$ cat config.mk
export PLATFORM = ihp-sg13g2
export DESIGN_NAME = pwm_modulator
export DESIGN_NICKNAME = d
export VERILOG_FILES = /design/src/rtl/pwm_pkg.sv /design/src/rtl/pwm_shadow_reg.sv /design/src/rtl/pwm_modulator.sv
export SDC_FILE = /design/constraint.sdc
export NUM_CORES = 1
export LEC_CHECK = 0
export ABC_AREA = 1
export BUFFER_PORTS_ARGS = -buffer_cell sg13g2_buf_2
export CAP_MARGIN = 20
export CORE_AREA = 18 18 105 108
export DETAILED_ROUTE_END_ITERATION = 8
export DIE_AREA = 0 0 123 126
export MAX_ROUTING_LAYER = Metal4
export PLACE_DENSITY = 0.8
export SYNTH_ARGS = -nofsm -noshare
export SYNTH_HDL_FRONTEND = slang
export SYNTH_HIERARCHICAL = 1
export SYNTH_SLANG_ARGS = --single-unit
$ cat constraint.sdc
create_clock -name i_clk -period 2.55 [get_ports i_clk]
set_input_delay 0.1275 -clock i_clk [delete_from_list [all_inputs] [get_ports i_clk]]
set_output_delay 0.1275 -clock i_clk [all_outputs]
set_load 0.05 [all_outputs]
$ cat src/rtl/pwm_pkg.sv
// ============================================================================
// Module  : pwm_pkg
// Purpose : Shared widths and defaults for the tone channel -> PWM path.
// Revision: 1.0 - initial release
// ============================================================================
`default_nettype none

package pwm_pkg;

  localparam int unsigned c_PWM_WIDTH       = 9;
  localparam int unsigned c_PWM_TOP_DEFAULT = 255;
  localparam int unsigned c_PWM_CNT_WIDTH   = c_PWM_WIDTH;

endpackage : pwm_pkg

`default_nettype wire

$ cat src/rtl/pwm_shadow_reg.sv
// ============================================================================
// Module  : pwm_shadow_reg
// Purpose : Double-buffered value register; shadow capture plus load into the
//           active copy, with same-cycle bypass of a fresh write.
// Revision: 1.0 - initial release
// ============================================================================
`default_nettype none

module pwm_shadow_reg
  import pwm_pkg::*;
#(
  parameter int unsigned          WIDTH       = c_PWM_WIDTH,
  parameter logic [WIDTH-1:0]     RESET_VALUE = '0
) (
  input  logic             i_clk,
  input  logic             i_rst_n,
  input  logic [WIDTH-1:0] i_value,
  input  logic             i_valid,
  input  logic             i_load,
  output logic [WIDTH-1:0] o_active
);

  logic [WIDTH-1:0] r_shadow;
  logic [WIDTH-1:0] r_active;
  logic [WIDTH-1:0] w_next_shadow;

  // A write landing on the load cycle must win over the stale shadow.
  assign w_next_shadow = i_valid ? i_value : r_shadow;

  always_ff @(posedge i_clk or negedge i_rst_n) begin
    if (!i_rst_n) begin
      r_shadow <= RESET_VALUE;
      r_active <= RESET_VALUE;
    end else begin
      r_shadow <= w_next_shadow;
      if (i_load) begin
        r_active <= w_next_shadow;
      end
    end
  end

  assign o_active = r_active;

endmodule : pwm_shadow_reg

`default_nettype wire

$ cat src/rtl/pwm_modulator.sv
// ============================================================================
// Module  : pwm_modulator
// Purpose : Free-running PWM period counter with glitch-free, period-aligned
//           compare/top updates and a period-start strobe.
// Revision: 1.0 - initial release
// ============================================================================
`default_nettype none

module pwm_modulator
  import pwm_pkg::*;
#(
  parameter int unsigned WIDTH       = c_PWM_WIDTH,
  parameter int unsigned TOP_DEFAULT = c_PWM_TOP_DEFAULT
) (
  input  logic             i_clk,
  input  logic             i_rst_n,
  input  logic             i_enable,
  input  logic [WIDTH-1:0] i_compare,
  input  logic             i_compare_valid,
  input  logic [WIDTH-1:0] i_top,
  input  logic             i_top_valid,
  output logic             o_pwm,
  output logic             o_period_start,
  output logic [WIDTH-1:0] o_compare_active
);

  logic [WIDTH-1:0] r_count;
  logic             r_pwm;
  logic             r_period_start;
  logic [WIDTH-1:0] w_active_cmp;
  logic [WIDTH-1:0] w_active_top;
  logic             w_at_top;
  logic             w_load;

  assign w_at_top = (r_count == w_active_top);

  // While disabled the active copies keep following the shadows, so the
  // first enabled period already runs with every pending value.
  assign w_load = !i_enable || w_at_top;

  pwm_shadow_reg #(
    .WIDTH       (WIDTH),
    .RESET_VALUE ('0)
  ) u_cmp_shadow (
    .i_clk    (i_clk),
    .i_rst_n  (i_rst_n),
    .i_value  (i_compare),
    .i_valid  (i_compare_valid),
    .i_load   (w_load),
    .o_active (w_active_cmp)
  );

  pwm_shadow_reg #(
    .WIDTH       (WIDTH),
    .RESET_VALUE (WIDTH'(TOP_DEFAULT))
  ) u_top_shadow (
    .i_clk    (i_clk),
    .i_rst_n  (i_rst_n),
    .i_value  (i_top),
    .i_valid  (i_top_valid),
    .i_load   (w_load),
    .o_active (w_active_top)
  );

  always_ff @(posedge i_clk or negedge i_rst_n) begin
    if (!i_rst_n) begin
      r_count <= '0;
    end else if (w_load) begin
      r_count <= '0;
    end else begin
      r_count <= r_count + 1'b1;
    end
  end

  always_ff @(posedge i_clk or negedge i_rst_n) begin
    if (!i_rst_n) begin
      r_pwm          <= 1'b0;
      r_period_start <= 1'b0;
    end else begin
      r_pwm          <= i_enable && (r_count < w_active_cmp);
      r_period_start <= i_enable && (r_count == '0);
    end
  end

  assign o_pwm            = r_pwm;
  assign o_period_start   = r_period_start;
  assign o_compare_active = w_active_cmp;

endmodule : pwm_modulator

`default_nettype wire

**After elaboration in Yosys (flattened, before gate mapping)**

Cells that the tools add are included.
Widths: inputs -> output; s select.

- Bits of input ports: 23
- Bits in registers: 47
- Logic and storage cells: 18
- Output and inout port bits: 11

- Reduce and logical (&&, ||, !) cells: 5
- Muxes and demuxes: 3
- Magnitude comparators: 1
- Eq/ne operators: 1
- Add/sub/neg operators: 1

Operators by type and width:

| kind | count |
|---|---|
| $mux 9 | 3 |
| $add 9x1->9 const B | 1 |
| $eq 9x9->1 | 1 |
| $logic_not 9->1 | 1 |
| $lt 9x9->1 | 1 |
| $logic_and 1x1->1 | 2 |
| $logic_not 1->1 | 1 |
| $logic_or 1x1->1 | 1 |

**Logic depth before layout (Yosys ltp)**

Gate-level depths: netlist of the first run.

- Word-level depth: 3
- Gate-level depth with buffers: 11
- Depth with buffers taken out: 11

**Modules after synthesis**

The synthesis of the first run kept the hierarchy.

Modules (own cells, without submodules):

| module | instances | area each (µm²) | seq. area each (µm²) | cells an instance |
|---|---|---|---|---|
| pwm_shadow_reg at u_cmp_shadow | 1 | 1,536.8 | 881.8 | 76 |
| pwm_shadow_reg at u_top_shadow | 1 | 1,498.7 | 881.8 | 92 |
| pwm_modulator | 1 | 1,319.0 | 538.9 | 102 |

**Worst setup path after synthesis of the first run**

OpenSTA, ideal clock, no wires.

- Path kind: register to register
- Start point: register r_count[3]
- End point: register u_cmp_shadow.r_active[2] (netlist: u_cmp_shadow/o_active[2])
- Stages on the path, launching flop included: 10
- Path buffers: 1
- Arrival time: 1.054 ns
- Data required time: 2.431 ns
- Slack: 1.377 ns
- Setup time: 0.119 ns
- Period minus slack after synthesis: 1.173 ns
- Cells stage by stage: dfrbpq_1 -> xnor2_1 -> nand3_1 -> nor4_1 -> nand2_1 -> nand2_1 -> buf_16 -> inv_2 -> nand2_1 -> nand2_2

- Word-level cells in the longest chain between the ends: 2

RTL lines:

| element | line | text |
|---|---|---|
| from (decl) | pwm_modulator.sv:27 | `logic [WIDTH-1:0] r_count;` |
| from (signal assigned) | pwm_modulator.sv:71 | `r_count <= r_count + 1'b1;` |
| $eq 9x9->1 | pwm_modulator.sv:35 | `assign w_at_top = (r_count == w_active_top);` |
| $logic_or 1x1->1 | pwm_modulator.sv:39 | `assign w_load = !i_enable \|\| w_at_top;` |
| named net w_load | pwm_modulator.sv:33 | `logic w_load;` |
| to (signal assigned) | pwm_shadow_reg.sv:37 | `r_active <= w_next_shadow;` |
| to (decl) | pwm_shadow_reg.sv:24 | `logic [WIDTH-1:0] r_active;` |

The timed path passes the listed nets, and every way through them passes these cells.
A chain may end at the register's enable or synchronous reset.

**Final worst setup path of the first run**

- Start point: register r_count[7]
- End point: register u_top_shadow.r_active[5] (netlist: u_top_shadow/o_active[5])

- Word-level cells in the longest chain between the ends: 2

RTL lines:

| element | line |
|---|---|
| $eq 9x9->1 | pwm_modulator.sv:35 |
| $logic_or 1x1->1 | pwm_modulator.sv:39 |
| named net w_load | pwm_modulator.sv:33 |
| to (signal assigned) | pwm_shadow_reg.sv:37 |
| to (decl) | pwm_shadow_reg.sv:24 |

The timed path passes the listed nets, and every way through them passes these cells.

==> flow_summary.json, run 1 <==
{
  "num_io_pins": 34,
  "ant_nets": 0,
  "chipWidth_um": 123,
  "cts_buffer_depth": 2,
  "dr.pass1.iters": 4,
  "drv_fanout": 0,
  "power.density_nw_per_um2": 324.2,
  "busiest_layer": "Metal2",
  "antenna_found_initial": 0,
  "overflow": 0,
  "wl_mm": 6.454,
  "worstSetupPathType": "reg -> reg",
  "drv_cap": 0,
  "endpoint_kind": "flop",
  "grt_use_metal4_pct": 0,
  "numCtsBuffers": 9,
  "min_path_type": "in -> reg",
  "drtIter0Drc": 70,
  "tightest_slew_ns": 0.2380,
  "syn_inst": 270,
  "via_count": 1752,
  "grt_pass1_wl_mm": 10.78,
  "hold_viol_final": 0,
  "h-tree-depth": 3,
  "worstReg2RegStart": "r_count[7]",
  "clkTransAtPathRegs_ns": 0.05,
  "cts_tree": "built",
  "clk_latency_ns": 0.23,
  "power.leakage_nw": 198.1,
  "rsz0062_at_grt": "no",
  "cts_root_buf": "buf_4",
  "crit_arrival_ns": 1.54,
  "netlist_area_um2": 4355,
  "rr_endpoint": "u_top_shadow/o_active[5]",
  "hp-start": "i_enable",
  "fin_crit_sh_pct": 55.96,
  "die-height_um": 126,
  "grt_pass1_vias": 1862,
  "wl_per_cell_um": 19.86,
  "hpwl_mm": 5.071,
  "gp_congestion": 0.5736,
  "final.min_clock_period_ns": 1.427,
  "ys_warn_count": 5,
  "diodes": 0,
  "clock_sinks": 47,
  "core_um2": 7512,
  "drive_gt1_share_pct": 29.23,
  "io_buffer_count": 33,
  "final_common_cell": "nand2_1",
  "slew_headroom_pct": 90.51,
  "ctsHoldBuffers": 0,
  "yosysSeqAreaShare_pct": 52.88,
  "via_per_inst": 5.391,
  "synth_fp_nets": 293,
  "die_area_um2": 15500,
  "status": "completed",
  "taps": 0,
  "grtUsagemetal3_pct": 8.859,
  "finalPower_mw": 1.539,
  "nets": 349,
  "whs_path_depth": 3,
  "start_util_pct": 57.97,
  "grt_usage_pct": 8.745,
  "synth_cell_types": 23,
  "startpoint_type": "flop",
  "grtUsagemetal2_pct": 17.33,
  "reg2reg_slack_ns": 1.12,
  "synth-seq-cells": 47,
  "tns_ns": 0,
  "ir_worst_vdd_mv": 3.581,
  "register_area_um2": 2302,
  "post_cts_resized": 0,
  "drc": 0,
  "syn_area_per_cell_um2": 16.13,
  "reg2reg_depth": 9,
  "crit_fanout": 8,
  "grt_max_degree": 9,
  "report.final.slew_viol_count": 0,
  "mostFrequentLayoutCells": "nand2_1, dfrbpq_1, nand2_2, inv_1, buf_2",
  "worstHoldEndpoint": "o_pwm",
  "postCtsSetupBuffers": 0,
  "clock.fmax_ghz": 0.7008,
  "fill_cells": 397,
  "multiInputGateArea_um2": 1635,
  "std_cell_rows": 23,
  "area_delta_synth_final_pct": 9.000,
  "worst_ep_required_time_ns": 2.66,
  "skew_ns": 0.003682,
  "setup_viol": 0
}
## Yosys cell counts, drive strengths merged
| library cell | number | area share [%] |
|---|---|---|
| nand2 | 112 | 22 |
| dfrbpq | 47 | 53 |
| inv | 38 | 5.9 |
| nor2 | 18 | 3.3 |
| nand3 | 12 | 2.5 |
| and2 | 8 | 1.7 |
| nor3 | 7 | 1.5 |
| xnor2 | 6 | 2.0 |
| a21oi | 4 | 0.83 |
| buf | 4 | 3.7 |
| a22oi | 3 | 0.75 |
| nand2b | 3 | 0.63 |
| o21ai | 3 | 0.63 |
| nand4 | 2 | 0.50 |
| xor2 | 2 | 0.67 |
| nor4 | 1 | 0.25 |
## how the worst max path moves through the flow
stage,from,to,slack (ns),cells after the start
final,r_count[7],u_top_shadow/o_active[5],1.12,9
after global routing,r_count[7],u_top_shadow/o_active[5],0.97,9
after CTS,r_count[7],u_top_shadow/o_active[5],1.13,9
after detailed placement,r_count[7],u_top_shadow/o_active[5],1.14,9
after global placement,r_count[5],u_top_shadow/o_active[5],1.21,9
after floorplan,r_count[3],u_cmp_shadow/o_active[2],1.38,9
## flip-flops by register name (all words and copies together), names as in the netlist
signal and cells:
o_period_start 1, o_pwm 1, r_count 9, u_cmp_shadow/o_active 9
u_cmp_shadow/r_shadow 9, u_top_shadow/o_active 9, u_top_shadow/r_shadow 9
## power by group
group	total, mW	internal [mW]	switching, mW
clock	0.284	0.131	0.153
sequential	1.08	1.05	0.0234
combinational	0.177	0.0666	0.110
## stage by stage
stage	utilization (%)	setup slack [ns]	hold slack [ns]	instances	instance area (um2)
2_1_floorplan	-	1.377	0.2168	270	4355
3_3_place_gp	61.38	1.205	0.2831	315	4610
3_5_place_dp	61.38	1.141	0.2852	315	4610
4_1_cts	63.19	1.128	0.06380	325	4746
5_1_grt	63.19	0.9715	0.05184	325	4746
6_report	63.19	1.123	0.07517	325	4746
## metal layers
metal | wire, um | part of all wire, %
Metal5 | 0 | 0
Metal4 | 79 | 1.2
Metal3 | 2607 | 40
Metal2 | 3767 | 58
## cell families after synthesis
| logic type | count (synthesis) | synth area share, % |
|---|---|---|
| buf+inv | 42 | 9.584 |
| xor+xnor | 8 | 2.667 |
| simple gates | 163 | 32.67 |
| compound gates | 10 | 2.206 |
| flops | 47 | 52.88 |
## cell type report
class	count	area share, %
inverter	38	5.428
clock buffer	9	2.752
clock inverter	1	0.1147
timing repair buffer	49	8.754
sequential	47	48.51
multi-input combinational	181	34.44
## critical path, cell delays in order, from the launching register on
cell      delay [ns]
dfrbpq_1        0.27
xnor2_1         0.15
nand3_1         0.09
nor3_1          0.10
nand2_1         0.07
nand2_1         0.11
buf_1           0.15
buf_1           0.20
nand3_1         0.13
nand2_1         0.05
(Power assumes the default switching activity.)
==> inputs of run 2 (changes only) <==
Settings changed: CORE_AREA 18 18 105 108 to 18 18 107 110, DIE_AREA 0 0 123 126 to 0 0 125 128, PLACE_DENSITY 0.8 to 0.76.
Clock period 2.55 ns to 1.4 ns, I/O delays scaled along.
==> flow_summary.json, run 2 (synthesized netlist as in run 1, its figures left out) <==
{
  "wl_metal2_mm": 3.642,
  "power.leakage_nw": 225.6,
  "nets": 354,
  "grt_usage_pct": 8.608,
  "drv_fanout": 0,
  "clock.fmax_ghz": 0.8077,
  "drc": 0,
  "grt_max_degree": 9,
  "multiInputGateArea_um2": 1638,
  "area_delta_synth_final_pct": 10.13,
  "drv_cap": 0,
  "clkTransAtPathRegs_ns": 0.05,
  "overflow": 0,
  "crit_fanout": 7,
  "die-height_um": 128,
  "worstSetupPathType": "reg -> reg",
  "setup_viol": 0,
  "cts_tree": "built",
  "report.final.slew_viol_count": 0,
  "worst_ep_required_time_ns": 1.52,
  "clock_sinks": 47,
  "tns_ns": 0,
  "register_area_um2": 2302,
  "worstPathCellList": "xnor2_1 -> nand3_1 -> nor4_1 -> nand2_1 -> nand2_2 -> buf_2 -> buf_1 -> nor3_1",
  "via_count": 1744,
  "mostFrequentLayoutCells": "nand2_1, dfrbpq_1, nand2_2, buf_2, inv_1",
  "startpoint_type": "flop",
  "fill_cells": 438,
  "via_per_inst": 5.285,
  "final_common_cell": "nand2_1",
  "start_util_pct": 54.35,
  "die_area_um2": 16000,
  "std_cell_rows": 24,
  "ir_worst_vdd_mv": 5.685,
  "cts_root_buf": "buf_4",
  "drive_gt1_share_pct": 30.61,
  "num_io_pins": 34,
  "tightest_slew_ns": 0.2210,
  "min_path_type": "in -> reg",
  "reg2reg_depth": 8,
  "numCtsBuffers": 9,
  "status": "completed",
  "cts_buffer_depth": 2,
  "gp_congestion": 0.5741,
  "wl_metal4_um": 99,
  "chipWidth_um": 125,
  "h-tree-depth": 3,
  "wl_per_cell_um": 19.41,
  "hpwl_mm": 5.017,
  "final.min_clock_period_ns": 1.238,
  "dr.pass1.iters": 4,
  "ant_nets": 0,
  "cp_slowest_cell": "dfrbpq_1",
  "endpoint_kind": "flop",
  "taps": 0,
  "antenna_found_initial": 0,
  "wl_mm": 6.404,
  "crit_arrival_ns": 1.36,
  "diodes": 0,
  "hold_viol_final": 0,
  "power.density_nw_per_um2": 585.0,
  "rsz0062_at_grt": "no",
  "slew_headroom_pct": 91.19,
  "clk_latency_ns": 0.23,
  "whs_path_depth": 3,
  "grt_pass1_wl_mm": 10.93,
  "fin_crit_sh_pct": 88.43,
  "route.metal3.wl_mm": 2.661,
  "grt_pass1_vias": 1935,
  "max_stage_delay_ns": 0.26,
  "skew_ns": 0.004295,
  "io_buffer_count": 33,
  "drtIter0Drc": 73,
  "core_um2": 8012,
  "finalPower_mw": 2.806
}
run 2: changes by cell type in the layout (fill, tap and decap cells not counted):
cell     before  now
buf_2        33   38
nand2_1      68   67
nand2_2      44   45
run 2: path summary, 6_finish.rpt:
| kind | startpoint | endpoint | slack (ns) |
|---|---|---|---|
| max in group asynchronous | i_rst_n | u_cmp_shadow/o_active[2] | 0.90 |
| worst max register to register | r_count[3] | r_count[3] | 0.16 |
| worst max-delay path | r_count[3] | r_count[3] | 0.16 |
| worst min-delay path | i_compare[2] | u_cmp_shadow/r_shadow[2] | 0.03 |
| min in group asynchronous | i_rst_n | u_top_shadow/r_shadow[5] | 0.05 |
| worst min register to register | u_top_shadow/o_active[7] | u_top_shadow/o_active[7] | 0.30 |
run 2: repair_timing:
| item | in CTS | in global routing |
|---|---|---|
| resized for setup | 0 | 3 |
| endpoints found under the setup margin | 0 | 21 |
| hold buffers | 0 | 0 |
| setup buffers | 0 | 0 |
run 2: final cells by class:
| type | instances | share of cell area (%) |
|---|---|---|
| inverters | 38 | 5.373 |
| repair buffers | 54 | 9.610 |
| multi-input cells | 181 | 34.17 |
| clock inverters | 1 | 0.1135 |
| flip-flops and latches | 47 | 48.01 |
| clock buffers | 9 | 2.724 |
run 2: per-layer routing:
layer   GRT usage [%]  part of all wire [%]  up-vias
Metal1              -                     -      981
Metal5              -                     0        -
Metal4        0.06088                   1.5        0
Metal3          9.617                    42       25
Metal2          15.77                    57      738
run 2: stage by stage:
stage / setup WS, ns / util [%] / instance area, um2 / std cells / hold WS [ns]
after global placement: 0.1638 / 58.06 / 4652 / 320 / 0.2676
after global routing: 0.01762 / 59.85 / 4795 / 330 / 0.01459
after floorplan: 0.2274 / - / 4355 / 270 / 0.1593
final: 0.1619 / 59.85 / 4795 / 330 / 0.02845
after detailed placement: 0.1094 / 58.06 / 4652 / 320 / 0.2673
after CTS: 0.09537 / 59.76 / 4788 / 330 / 0.01710
run 2: worst max-delay path, delay by kind of cell (launching register included):
kind          cells  cell delay (ns)
xor+xnor          1             0.12
buf+inv           2             0.29
flops             1             0.26
simple gates      5             0.47
run 2: power by group:
group          switching [mW]  internal [mW]
Combinational           0.205          0.125
Sequential             0.0420           1.92
Clock                   0.273          0.238
==> inputs of run 3 (changes only) <==
Settings changed: CAP_MARGIN 20 to 25, PLACE_DENSITY 0.76 to 0.89.
==> flow_summary.json, run 3 (synthesized netlist as in run 1, its figures left out) <==
{
  "cts_buffer_depth": 2,
  "stdcell_count": 327,
  "fin_crit_sh_pct": 88.41,
  "power.density_nw_per_um2": 589.3,
  "final.min_clock_period_ns": 1.238,
  "die-height_um": 128,
  "drive_gt1_share_pct": 29.97,
  "wl_mm": 6.440,
  "startpoint_type": "flop",
  "worst_ep_required_time_ns": 1.52,
  "hpwl_mm": 5.117,
  "grt_pass1_wl_mm": 10.63,
  "reg2reg_depth": 9,
  "rsz0062_at_grt": "no",
  "wl_metal2_mm": 3.928,
  "cts_tree": "built",
  "area_delta_synth_final_pct": 9.458,
  "route.metal3.wl_mm": 2.371,
  "chipWidth_um": 125,
  "ant_nets": 0,
  "cp_common_cell": "nand2_1",
  "h-tree-depth": 3,
  "numCtsBuffers": 9,
  "clock_sinks": 47,
  "power.leakage_nw": 231.7,
  "skew_ns": 0.003344,
  "clkTransAtPathRegs_ns": 0.04,
  "cp_slowest_cell": "dfrbpq_1",
  "drv_cap": 0,
  "crit_path_end": "u_cmp_shadow/o_active[0]",
  "die_area_um2": 16000,
  "via_per_inst": 5.453,
  "hold_viol_final": 0,
  "std_cell_rows": 24,
  "grt_max_degree": 9,
  "num_io_pins": 34,
  "slew_headroom_pct": 89.78,
  "nets": 351,
  "io_buffer_count": 33,
  "status": "completed",
  "grt_usage_pct": 8.337,
  "tns_ns": 0,
  "tightest_slew_ns": 0.2563,
  "worstPathCellList": "xnor2_1 -> nand3_1 -> nor4_1 -> nand2_1 -> nand2_1 -> inv_2 -> buf_1 -> nand2_1 -> nand2_2",
  "final_common_cell": "nand2_1",
  "core_um2": 8012,
  "antenna_found_initial": 0,
  "diodes": 0,
  "overflow": 0,
  "worstReg2RegStart": "r_count[3]",
  "report.final.slew_viol_count": 0,
  "wl_metal4_um": 141,
  "drtIter0Drc": 67,
  "wl_per_cell_um": 19.69,
  "grt_pass1_vias": 1803,
  "max_stage_delay_ns": 0.26,
  "mostFrequentLayoutCells": "nand2_1, dfrbpq_1, nand2_2, buf_2, inv_1",
  "start_util_pct": 54.35,
  "drc": 0,
  "endpoint_kind": "flop",
  "cts_root_buf": "buf_4",
  "via_count": 1783,
  "taps": 0,
  "rr_endpoint": "u_cmp_shadow/o_active[0]",
  "crit_fanout": 7,
  "setup_viol": 0,
  "reg2reg_slack_ns": 0.16,
  "startpoint": "r_count[3]",
  "crit_arrival_ns": 1.35,
  "worstSetupPathType": "reg -> reg",
  "dr.pass1.iters": 4,
  "clk_latency_ns": 0.23,
  "clock.fmax_ghz": 0.8079,
  "gp_congestion": 0.5742,
  "drv_fanout": 0,
  "ir_worst_vdd_mv": 4.954,
  "min_path_type": "in -> reg",
  "place_inst": 317
}
-- run 3: cell types whose count changed in the layout (fill, tap and decap cells not counted), sizes merged --
cell,change
buf,-3
-- run 3: how the worst min path moves through the flow --
stage	cells past startpoint	start	slack, ns	to
finish	3	i_enable	0.03	o_pwm
global route	3	i_enable	0.01	o_pwm
CTS	3	i_enable	0.03	o_pwm
detailed placement	3	i_enable	0.27	o_pwm
global placement	3	i_compare[5]	0.27	u_cmp_shadow/r_shadow[5]
floorplan	2	i_enable	0.16	o_pwm
-- run 3: layout make-up --
cell class                 instances  area [um2]
timing repair buffer              51       435.5
clock inverter                     1       5.443
sequential                        47        2302
clock buffer                       9       130.6
multi-input combinational        181        1635
inverter                          38       257.6
fill                             420        3246
-- run 3: worst max-delay path: cells and delay by family, from the launching register on --
family        cells  cell delay (ns)
simple gates      6             0.53
flops             1             0.26
buf+inv           2             0.23
xor+xnor          1             0.12
-- run 3: layer usage --
layer / vias up / GRT usage (%) / share of wire [%]
Metal5: - / - / 0
Metal4: 0 / 0 / 2.2
Metal3: 30 / 7.910 / 37
Metal2: 779 / 17.26 / 61
Metal1: 974 / - / -
-- run 3: metrics by stage --
step	setup WS, ns	total power, mW	hold slack (ns)	area (um2)	util, %
final	0.1622	2.809	0.03002	4766	59.49
after floorplan	0.2274	2.215	0.1593	4355	-
after global placement	0.1699	2.302	0.2652	4627	57.74
after CTS	0.1061	2.820	0.02519	4763	59.44
after global routing	0.02052	2.908	0.01390	4766	59.49
after detailed placement	0.1307	2.312	0.2725	4627	57.74
-- run 3: power by group --
| part | internal, mW | switching, mW | total [mW] |
|---|---|---|---|
| logic | 0.123 | 0.202 | 0.325 |
| registers | 1.92 | 0.0449 | 1.97 |
| clock network | 0.238 | 0.279 | 0.518 |
-- run 3: timing repair --
action,CTS,global route
hold buffers,0,0
endpoints found under the setup margin,0,15
resized for setup,0,2
setup buffers,0,0
